## src/rtl/fp_div_top.sv

```systemverilog
// Iterative FP32 divider: one restoring-division step per cycle, valid/ready on both sides.
// Optional build macro FP_DIV_GRS_EN adds guard/sticky outputs exposing the pre-rounding bits.

package fp_div_pkg;
  typedef enum logic [2:0] {
    IEEE_near,
    IEEE_zero,
    IEEE_pinf,
    IEEE_ninf,
    near_up,
    away_zero
  } round_values;
endpackage

module fp_div_top
  import fp_div_pkg::*;
#(
  parameter round_values rnd = IEEE_near
) (
  input  logic        clk,
  input  logic        rst,
  input  logic        in_valid,
  output logic        in_ready,
  input  logic [31:0] a,
  input  logic [31:0] b,
  output logic        out_valid,
  input  logic        out_ready,
  output logic [31:0] z,
`ifdef FP_DIV_GRS_EN
  output logic        guard,
  output logic        sticky,
`endif
  output logic [7:0]  status
);

  typedef enum logic [1:0] {IDLE, DIV, RND, DONE} state_t;

  state_t state, state_next;

  // Operand decode; exponent 0 (including denormals) is treated as signed zero.
  logic [7:0]  ea, eb;
  logic [22:0] fa, fb;
  logic        a_zero, b_zero, a_inf, b_inf, a_nan, b_nan;
  logic        sign_in, is_special, accept;
  logic [31:0] special_z;
  logic [7:0]  special_status;

  assign ea      = a[30:23];
  assign eb      = b[30:23];
  assign fa      = a[22:0];
  assign fb      = b[22:0];
  assign a_zero  = (ea == 8'h00);
  assign b_zero  = (eb == 8'h00);
  assign a_inf   = (ea == 8'hFF) && (fa == 23'd0);
  assign b_inf   = (eb == 8'hFF) && (fb == 23'd0);
  assign a_nan   = (ea == 8'hFF) && (fa != 23'd0);
  assign b_nan   = (eb == 8'hFF) && (fb != 23'd0);
  assign sign_in = a[31] ^ b[31];

  assign is_special = a_zero | b_zero | a_inf | b_inf | a_nan | b_nan;
  assign accept     = (state == IDLE) && in_valid;

  // NOTE: every always_comb output gets a default first so no path leaves it unassigned (no latches).
  always_comb begin
    special_z      = {sign_in, 31'd0};
    special_status = 8'h01;
    if (a_nan || b_nan || (a_zero && b_zero) || (a_inf && b_inf)) begin
      special_z      = 32'h7FC0_0000;
      special_status = 8'h04;
    end else if (a_inf) begin
      special_z      = {sign_in, 8'hFF, 23'd0};
      special_status = 8'h02;
    end else if (b_zero) begin
      special_z      = {sign_in, 8'hFF, 23'd0};
      special_status = 8'h42;
    end
  end

  // Datapath registers
  logic              sign_q;
  logic signed [9:0] exp_q;
  logic [23:0]       mb_q;
  logic [24:0]       rem_q;
  logic [25:0]       quo_q;
  logic [4:0]        count_q;

  logic        rem_ge;
  logic [24:0] rem_sub;

  assign rem_ge  = (rem_q >= {1'b0, mb_q});
  assign rem_sub = rem_ge ? (rem_q - {1'b0, mb_q}) : rem_q;

  // NOTE: state and outputs are reset; the datapath is always reloaded on accept, so it needs no reset.
  // NOTE: sequential state uses non-blocking assignments so all registers update together at the edge.
  always_ff @(posedge clk) begin
    if (accept) begin
      sign_q  <= sign_in;
      exp_q   <= $signed({2'b00, ea} - {2'b00, eb} + 10'd127);
      mb_q    <= {1'b1, fb};
      rem_q   <= {2'b01, fa};
      quo_q   <= 26'd0;
      count_q <= 5'd25;
    end else if (state == DIV) begin
      rem_q   <= {rem_sub[23:0], 1'b0};
      quo_q   <= {quo_q[24:0], rem_ge};
      count_q <= count_q - 5'd1;
    end
  end

  // Normalize, round and range-check the finished quotient.
  logic [23:0]       mant;
  logic              rnd_guard, rnd_sticky, rnd_inc;
  logic [24:0]       mant_sum;
  logic [22:0]       frac_fin;
  logic signed [9:0] exp_norm, exp_fin;
  logic              dir_up, ovf_inf, unf_min;
  logic [31:0]       rnd_z;
  logic [7:0]        rnd_status;

  always_comb begin
    if (quo_q[25]) begin
      mant       = quo_q[25:2];
      rnd_guard  = quo_q[1];
      rnd_sticky = quo_q[0] | (rem_q != 25'd0);
      exp_norm   = exp_q;
    end else begin
      mant       = quo_q[24:1];
      rnd_guard  = quo_q[0];
      rnd_sticky = (rem_q != 25'd0);
      exp_norm   = exp_q - 10'sd1;
    end

    dir_up = ((rnd == IEEE_pinf) && !sign_q) || ((rnd == IEEE_ninf) && sign_q);

    case (rnd)
      IEEE_near: rnd_inc = rnd_guard & (rnd_sticky | mant[0]);
      near_up:   rnd_inc = rnd_guard;
      away_zero: rnd_inc = rnd_guard | rnd_sticky;
      IEEE_pinf,
      IEEE_ninf: rnd_inc = dir_up & (rnd_guard | rnd_sticky);
      default:   rnd_inc = 1'b0;
    endcase

    mant_sum = {1'b0, mant} + {24'd0, rnd_inc};
    if (mant_sum[24]) begin
      frac_fin = 23'd0;
      exp_fin  = exp_norm + 10'sd1;
    end else begin
      frac_fin = mant_sum[22:0];
      exp_fin  = exp_norm;
    end

    ovf_inf = (rnd == IEEE_near) || (rnd == near_up) || (rnd == away_zero) || dir_up;
    unf_min = (rnd == away_zero) || dir_up;

    rnd_z      = {sign_q, exp_fin[7:0], frac_fin};
    rnd_status = {2'b00, rnd_guard | rnd_sticky, 5'b00000};
    if (exp_fin >= 10'sd255) begin
      rnd_z      = ovf_inf ? {sign_q, 8'hFF, 23'd0} : {sign_q, 31'h7F7F_FFFF};
      rnd_status = {4'b0011, 2'b00, ovf_inf, 1'b0};
    end else if (exp_fin <= 10'sd0) begin
      rnd_z      = unf_min ? {sign_q, 31'h0080_0000} : {sign_q, 31'd0};
      rnd_status = {4'b0010, 1'b1, 2'b00, ~unf_min};
    end
  end

  always_ff @(posedge clk) begin
    if (rst) begin
      state <= IDLE;
    end else begin
      state <= state_next;
    end
  end

  always_comb begin
    state_next = state;
    in_ready   = 1'b0;
    out_valid  = 1'b0;
    case (state)
      IDLE: begin
        in_ready = 1'b1;
        if (in_valid) state_next = is_special ? DONE : DIV;
      end
      DIV:  if (count_q == 5'd0) state_next = RND;
      RND:  state_next = DONE;
      DONE: begin
        out_valid = 1'b1;
        if (out_ready) state_next = IDLE;
      end
      default: state_next = IDLE;
    endcase
  end

  always_ff @(posedge clk) begin
    if (rst) begin
      z      <= 32'd0;
      status <= 8'd0;
    end else if (accept && is_special) begin
      z      <= special_z;
      status <= special_status;
    end else if (state == RND) begin
      z      <= rnd_z;
      status <= rnd_status;
    end
  end

`ifdef FP_DIV_GRS_EN
  always_ff @(posedge clk) begin
    if (rst || (accept && is_special)) begin
      guard  <= 1'b0;
      sticky <= 1'b0;
    end else if (state == RND) begin
      guard  <= rnd_guard;
      sticky <= rnd_sticky;
    end
  end
`else
`endif

endmodule
```

## config.mk

```make
export PLATFORM = ihp-sg13g2
export DESIGN_NAME = fp_div_top
export DESIGN_NICKNAME = d
export VERILOG_FILES = /design/src/rtl/fp_div_top.sv
export SDC_FILE = /design/constraint.sdc
export NUM_CORES = 1
export LEC_CHECK = 0
export ABC_AREA = 1
export BUFFER_PORTS_ARGS = -buffer_cell sg13g2_buf_2
export CORE_MARGIN = 22
export CORE_UTILIZATION = 25
export DETAILED_ROUTE_END_ITERATION = 12
export SYNTH_ARGS = -nofsm -noshare
export SYNTH_HDL_FRONTEND = slang
export SYNTH_SLANG_ARGS = --single-unit
export TNS_END_PERCENT = 1
```

## constraint.sdc

```tcl
create_clock -name clk -period 4.7 [get_ports clk]
set_clock_uncertainty 0.2 [all_clocks]
set_input_delay 0.94 -clock clk [delete_from_list [all_inputs] [get_ports clk]]
set_output_delay 0.94 -clock clk [all_outputs]
set_load 0.05 [all_outputs]
```

==> flow_summary.toml, run 1 <==
[run_status]
status = "finished with violations"
failed_checks = "fanout limit"

[drt]
drtIter0Drc = 373
vias = 7928
highest-signal-layer = "Metal4"
vias_per_cell = 5.560
drt_wl_total_microns = 34070
ant_nets = 0
wl_metal2_microns = 18710
metal4_length_microns = 634
wire_per_inst_microns = 23.89
drc_errors = 0
drt_pass1_iterations = 5
metal3_wirelength_microns = 14720

[setup_path]
critical_path_class = "flip-flop to flip-flop"
required_ns = 4.74
cp.arrival_ns = 4.22
end_kind = "flip-flop"
start_kind = "flip-flop"
cp_max_fo = 8
crit_slowest_cell = "nand3_1"
max_stage_delay_ns = 0.33
cpMostUsedCell = "nand2_2"

[grt]
grt_overflow = 0
first_global_vias = 8114
grt_max_degree = 17
grt_pass1_wl_microns = 52570
track_usage_pct = 5.252
antenna_found_initial = 0

[timing]
fmax_mhz = 239.1
setup_viol = 0
finalHoldViolations = 0
rsz0062_at_grt = "false"
timing.final.crit_share_pct = 88.97
slew_headroom_pct = 84.34
worstMarginPinSlew_ns = 0.3927
final.min_clock_period_ns = 4.182
drv_slew = 0
fin_setup_tns_ns = 0
drv_fanout = 1

[placed_design]
port_buffers = 108
dpl.hpwl_microns = 27930
gp_congestion = 0.5173
postPlaceCellArea_sq_um = 17290

[logic_synthesis]
ys.flop_type = "dfrbpq_1"
ys_ff_latch = 131
yosys_warnings = 1
synth.yosys.seq_area_share_pct = 41.17
postSynthCellCount = 1129
synth_top_area_cell = "dfrbpq_1"
syn-cell-area_sq_um = 15590
ys_top_cells_by_area = "dfrbpq_1, nand2_1, o21ai_1, xnor2_1, nor2_1"
syn_area_per_cell_sq_um = 13.81
ys_types = 36
synth_top_area_share_pct = 41.17

[clocking]
clkTransAtPathRegs_ns = 0.03
cts_root_buf = "buf_8"
tritoncts = "done"
clock-sinks = 131
ctsHtreeMaxLevel = 5
post-cts-setup-buffers = 0
numCtsBuffers = 49
cts_resized = 0
clockBufferDepth = 3
clock_latency_ns = 0.37
cts_hold_buf = 0

[floorplan]
tap_cells = 0
io_pins = 110
initial_core_util_pct = 25.42
std_cell_rows = 65
die_area_sq_um = 86260
dieHeight_microns = 293.7
die_x_microns = 293.7
coreArea_sq_um = 61330

[flow_run]
maxCapViolCount = 0

[layout]
antenna_cells = 0
area_growth_pct = 20.67
nFillCells = 4173
fin_area_sq_um = 18810
final_common_cell = "nand2_1"
drive_gt1_share_pct = 17.32
nNetsFinal = 1493
final_cell_mix = "nand2_1, o21ai_1, dfrbpq_1, tiehi, inv_1"

[power_and_ir_drop]
ir_worst_vdd_mv = 3.476
power_density_nw_per_um2 = 290.0
p_leak_nw = 2733

[min_path]
hp-class = "flip-flop to flip-flop"
## worst max-delay path, delay by kind of cell (launching register included)
| family | cells | cell delay (ns) |
|---|---|---|
| AND/OR/NAND/NOR | 24 | 2.85 |
| XOR/XNOR | 1 | 0.18 |
| AO/OA/AOI/OAI | 1 | 0.07 |
| flip-flops | 1 | 0.20 |
| buffers and inverters | 3 | 0.57 |
## routing by layer
metal	GRT usage [%]	vias up
Metal1	-	4254
Metal2	13.14	3547
Metal3	8.367	127
Metal4	0	0
Metal5	0	-
## metrics by stage
| step | worst slack, ns | utilization, % | hold slack (ns) | instances | total power (W) |
|---|---|---|---|---|---|
| 2_1_floorplan | 1.529 | - | 0.06788 | 1259 | 0.003641 |
| 3_3_place_gp | 0.7629 | 28.19 | 0.08938 | 1374 | 0.003989 |
| 3_5_place_dp | 0.5414 | 28.19 | 0.09284 | 1374 | 0.004029 |
| 4_1_cts | 0.5248 | 30.67 | 0.1003 | 1426 | 0.005479 |
| 5_1_grt | 0.1025 | 30.67 | 0.1105 | 1426 | 0.005779 |
| 6_report | 0.5185 | 30.67 | 0.09583 | 1426 | 0.005454 |
## final timing paths
path                   to  cells past startpoint       from  slack, ns
setup / recovery     z[9]                     29  quo_q[25]       0.52
hold / removal    mb_q[9]                      2    mb_q[9]        0.1
setup reg to reg     z[9]                     29  quo_q[25]       0.52
hold reg to reg   mb_q[9]                      2    mb_q[9]        0.1
## Yosys cell counts, types with 4 or more instances
library cell    n
a21o_1          4
a21oi_1        72
a21oi_2         8
a22oi_1        26
and2_1          6
buf_1          35
buf_16          5
buf_2           6
dfrbpq_1      131
inv_1         120
mux2_1          9
nand2_1       200
nand2_2         9
nand2b_1       28
nand3_1        26
nand4_1        13
nor2_1         93
nor2_2         44
nor2b_1        15
nor2b_2         5
nor3_1         12
nor3_2         20
nor4_1         18
o21ai_1       136
xnor2_1        53
xor2_1         17
## power breakdown
part	switching, W	internal, W	total, W
registers	0.000209	0.00200	0.00221
clock network	0.000420	0.00101	0.00143
logic	0.00115	0.000661	0.00181
total	0.00178	0.00367	0.00545
## sequential cells by signal (all words and copies together), names as in the netlist
signal and flops:
quo_q 26, rem_q 25, status 7, z 32
mb_q 23, state 2, count_q 5, sign_q 1
exp_q 10
## logic make-up after synthesis
family	synth area share, %
compound gates	14.99
xor+xnor	6.519
buf+inv	8.451
flops	41.17
mux	1.048
other cells	0.09313
simple gates	27.73
## layout make-up
type,instances,area [sq um],area share [%]
Multi-Input combinational cell,822,7838,41.67
Timing Repair Buffer,167,1408,7.485
Clock buffer,49,1504,7.997
Sequential cell,131,6418,34.12
Clock inverter,3,16.33,0.08681
Inverter,122,667.7,3.550
Tie cell,132,958.0,5.093
Power figures use the tool's default switching activity.
==> run 2, diff against run 1 <==
Settings changed: GPL_TIMING_DRIVEN set to 0, RECOVER_POWER set to 25.
==> flow_summary.toml, run 2 (synthesis gave the netlist of run 1 again) <==
[timing]
setup_viol = 0
worstMarginPinSlew_ns = 0.4832
finalHoldViolations = 0
drv_slew = 0
fmax_mhz = 240.8
drv_fanout = 1
final.min_clock_period_ns = 4.152
fin_setup_tns_ns = 0
slew_headroom_pct = 80.73
timing.hold.ws_ns = 0.08672
setup_slack_ns = 0.5476
rsz0062_at_grt = "false"
timing.final.crit_share_pct = 88.35

[clocking]
clkTransAtPathRegs_ns = 0.03
clockBufferDepth = 3
clock_latency_ns = 0.37
numCtsBuffers = 49
cts_root_buf = "buf_8"
tritoncts = "done"
clock-sinks = 131
cts_resized = 0
cts_hold_buf = 0
ctsHtreeMaxLevel = 5
post-cts-setup-buffers = 0

[setup_path]
cpMostUsedCell = "buf_1"
max_stage_delay_ns = 0.31
critical_path_class = "flip-flop to flip-flop"
required_ns = 4.74
crit_slowest_cell = "nor4_2"
r2r-start = "quo_q[25]"
r2r_slack_ns = 0.55
cp.arrival_ns = 4.20
r2r_end = "z[19]"
r2r_cells = 28
start_kind = "flip-flop"
end_kind = "flip-flop"
cp_max_fo = 8

[layout]
final_common_cell = "nand2_1"
fin_area_sq_um = 19300
antenna_cells = 0
largest_register = "z"
drive_gt1_share_pct = 16.35
finalNonFillerCells = 1462
top_regs = "z: 32 flops, quo_q: 26 flops, rem_q: 25 flops"
largest_register_ffs = 32
area_growth_pct = 23.80
final_cell_mix = "nand2_1, o21ai_1, dfrbpq_1, tiehi, inv_1"
nNetsFinal = 1529

[drt]
ant_nets = 0
wire_per_inst_microns = 25.01
metal3_wirelength_microns = 15760
drtIter0Drc = 390
drc_errors = 0
drt_pass1_iterations = 6
metal4_length_microns = 1301
drt_wl_total_microns = 36570
wl_metal2_microns = 19500
vias = 8121
vias_per_cell = 5.555

[min_path]
hp-class = "flip-flop to flip-flop"
whs_path_depth = 2
hp-start = "mb_q[1]"
hold-path-endpoint = "mb_q[1]"

[grt]
first_global_vias = 8251
grt_pass1_wl_microns = 56010
grt_overflow = 0
use_metal4_pct = 0.1360
use_metal2_pct = 14.12
grt_max_degree = 17
track_usage_pct = 5.635
grt_busiest_layer = "Metal2"
metal3_usage_pct = 8.857
antenna_found_initial = 0

[flow_run]
maxCapViolCount = 0

[floorplan]
dieHeight_microns = 293.7
initial_core_util_pct = 25.42
die_x_microns = 293.7
io_pins = 110
tap_cells = 0
die_area_sq_um = 86260
std_cell_rows = 65
coreArea_sq_um = 61330

[placed_design]
pre_cts_ws_ns = 0.5316
postPlaceCellArea_sq_um = 17820
gp_congestion = 0.5188
dpl.hpwl_microns = 30120
port_buffers = 108
dp.cells = 1410

[power_and_ir_drop]
p_leak_nw = 2708
power_density_nw_per_um2 = 291.1
ir_worst_vdd_mv = 8.011

[run_status]
status = "finished with violations"
failed_checks = "fanout limit"
run 2: area by class of cell:
class | instances | area, sq um
Timing Repair Buffer | 151 | 1248
Inverter | 122 | 665.9
Buffer | 52 | 649.6
Tie cell | 132 | 958.0
Clock buffer | 49 | 1504
Clock inverter | 3 | 16.33
Multi-Input combinational cell | 822 | 7838
Sequential cell | 131 | 6418
Fill cell | 4168 | 42030
run 2: worst max-delay path by stage:
stage | from | slack, ns | to
floorplan | quo_q[25] | 1.53 | z[23]
global placement | b[0] | 0.99 | z[19]
detailed placement | quo_q[25] | 0.53 | z[19]
CTS | quo_q[25] | 0.51 | z[19]
global route | quo_q[25] | 0.17 | z[19]
finish | quo_q[25] | 0.55 | z[19]
run 2: report_power, final:
part | switching (W) | internal [W] | total, W
Combinational | 0.00122 | 0.000760 | 0.00198
Clock | 0.000426 | 0.00101 | 0.00144
Sequential | 0.000191 | 0.00200 | 0.00219
run 2: through the flow:
step	power (W)	utilization (%)
after detailed placement	0.004195	29.06
after floorplan	0.003641	-
after CTS	0.005642	31.54
final	0.005617	31.47
after global placement	0.004099	28.55
after global routing	0.005929	31.47
run 2: routing by layer:
layer / up-vias / share of wire (%)
Metal2: 3611 / 53
Metal4: 2 / 3.6
Metal3: 178 / 43
Metal5: - / 0.025
Metal1: 4330 / -
run 2: critical path: cells and delay by family, from the launching register on:
family,cells,cell delay (ns)
buffers and inverters,16,2.06
and+or+nand+nor,10,1.30
DFF,1,0.21
xor gates and xnor gates,1,0.19
AOI/OAI and AO/OA,1,0.07
==> run 3, diff against run 2 <==
Settings changed: CORE_UTILIZATION 25 to 35.
==> flow_summary.toml, run 3 (synthesis gave the netlist of run 1 again) <==
[setup_path]
r2r_slack_ns = 0.57
r2r-start = "quo_q[25]"
start_kind = "flip-flop"
r2r_cells = 28
crit_slowest_cell = "nor4_2"
cp_max_fo = 8
max_stage_delay_ns = 0.30
r2r_end = "z[18]"
cpMostUsedCell = "buf_1"
cp.arrival_ns = 4.18
required_ns = 4.75
critical_path_class = "flip-flop to flip-flop"
end_kind = "flip-flop"

[timing]
finalHoldViolations = 0
setup_viol = 0
rsz0062_at_grt = "false"
timing.final.crit_share_pct = 87.95
final.min_clock_period_ns = 4.134
drv_slew = 0
slew_headroom_pct = 81.95
drv_fanout = 1
worstMarginPinSlew_ns = 0.4526
timing.hold.ws_ns = 0.09092
fmax_mhz = 241.9
setup_slack_ns = 0.5662
fin_setup_tns_ns = 0

[floorplan]
std_cell_rows = 55
dieHeight_microns = 255.0
die_x_microns = 255.0
initial_core_util_pct = 35.58
tap_cells = 0
coreArea_sq_um = 43810
io_pins = 110
die_area_sq_um = 65040

[layout]
antenna_cells = 0
area_growth_pct = 23.80
fin_util_pct = 44.05
final_common_cell = "nand2_1"
nNetsFinal = 1529
drive_gt1_share_pct = 16.35
largest_register_ffs = 32
largest_register = "z"
top_regs = "z: 32 flops, quo_q: 26 flops, rem_q: 25 flops"
final_cell_mix = "nand2_1, o21ai_1, dfrbpq_1, tiehi, inv_1"

[power_and_ir_drop]
p_leak_nw = 1621
power_w = 0.005627
power_density_nw_per_um2 = 291.6
ir_worst_vdd_mv = 7.398

[clocking]
clkTransAtPathRegs_ns = 0.03
clock-sinks = 131
numCtsBuffers = 49
clockBufferDepth = 3
ctsHtreeMaxLevel = 5
cts_resized = 0
post-cts-setup-buffers = 0
clock_latency_ns = 0.37
tritoncts = "done"
cts_root_buf = "buf_8"
cts_hold_buf = 0

[run_status]
status = "finished with violations"
failed_checks = "fanout limit"

[drt]
drt_pass1_iterations = 4
drt_wl_total_microns = 35270
vias_per_cell = 5.426
ant_nets = 0
vias = 7933
metal3_wirelength_microns = 15660
metal4_length_microns = 486
drc_errors = 0
drtIter0Drc = 408
wire_per_inst_microns = 24.12
wl_metal2_microns = 19120

[placed_design]
pre_cts_ws_ns = 0.5783
dpl.hpwl_microns = 28460
port_buffers = 108
gp_congestion = 0.5521

[min_path]
hold-path-endpoint = "mb_q[1]"
whs_path_depth = 2
hp-start = "mb_q[1]"
hp-class = "flip-flop to flip-flop"

[grt]
grt_max_degree = 17
grt_overflow = 0
grt_pass1_wl_microns = 54660
track_usage_pct = 7.240
antenna_found_initial = 0
first_global_vias = 8081

[flow_run]
maxCapViolCount = 0
## run 3: cell counts in the layout (fill, tap and decap cells not counted)
No cell type changed its count.
## run 3: where the power goes
part	internal (W)	switching (W)	total [W]
Combinational	0.000759	0.00122	0.00198
Sequential	0.00200	0.000195	0.00220
Clock	0.00101	0.000442	0.00145
## run 3: metrics by stage
step,std cells,cell area [sq um]
after floorplan,1259,16530
after global placement,1367,17510
after detailed placement,1410,17820
after CTS,1462,19340
after global routing,1462,19300
final,1462,19300
## run 3: layer usage
layer / part of all wire (%) / track usage, % / vias to the layer above
Metal1: - / - / 4318
Metal2: 54 / 18.09 / 3520
Metal3: 44 / 11.53 / 95
Metal4: 1.4 / 0.02014 / 0
Metal5: 0 / 0 / -
## run 3: cell type report
| cell class | instances | area (sq um) |
|---|---|---|
| timing repair buffer | 151 | 1248 |
| inverter | 122 | 665.9 |
| multi-input combinational | 822 | 7838 |
| fill | 2774 | 24510 |
| clock buffer | 49 | 1504 |
| sequential | 131 | 6418 |
| tie | 132 | 958.0 |
| clock inverter | 3 | 16.33 |
| buffer | 52 | 649.6 |
## run 3: worst max-delay path by stage
stage | slack, ns | end | startpoint | cells after the start
5_1_grt | 0.21 | z[18] | quo_q[25] | 28
3_5_place_dp | 0.58 | z[18] | quo_q[25] | 28
3_3_place_gp | 1.07 | z[18] | b[7] | 15
6_report | 0.57 | z[18] | quo_q[25] | 28
4_1_cts | 0.58 | z[18] | quo_q[25] | 28
2_1_floorplan | 1.53 | z[23] | quo_q[25] | 30
## run 3: worst max-delay path: cells and delay by family (launching register included)
kind                      cells  cell delay [ns]
and+or+nand+nor              10             1.29
buffers and inverters        16             2.07
AOI/OAI and AO/OA             1             0.07
DFF                           1             0.21
xor gates and xnor gates      1             0.17
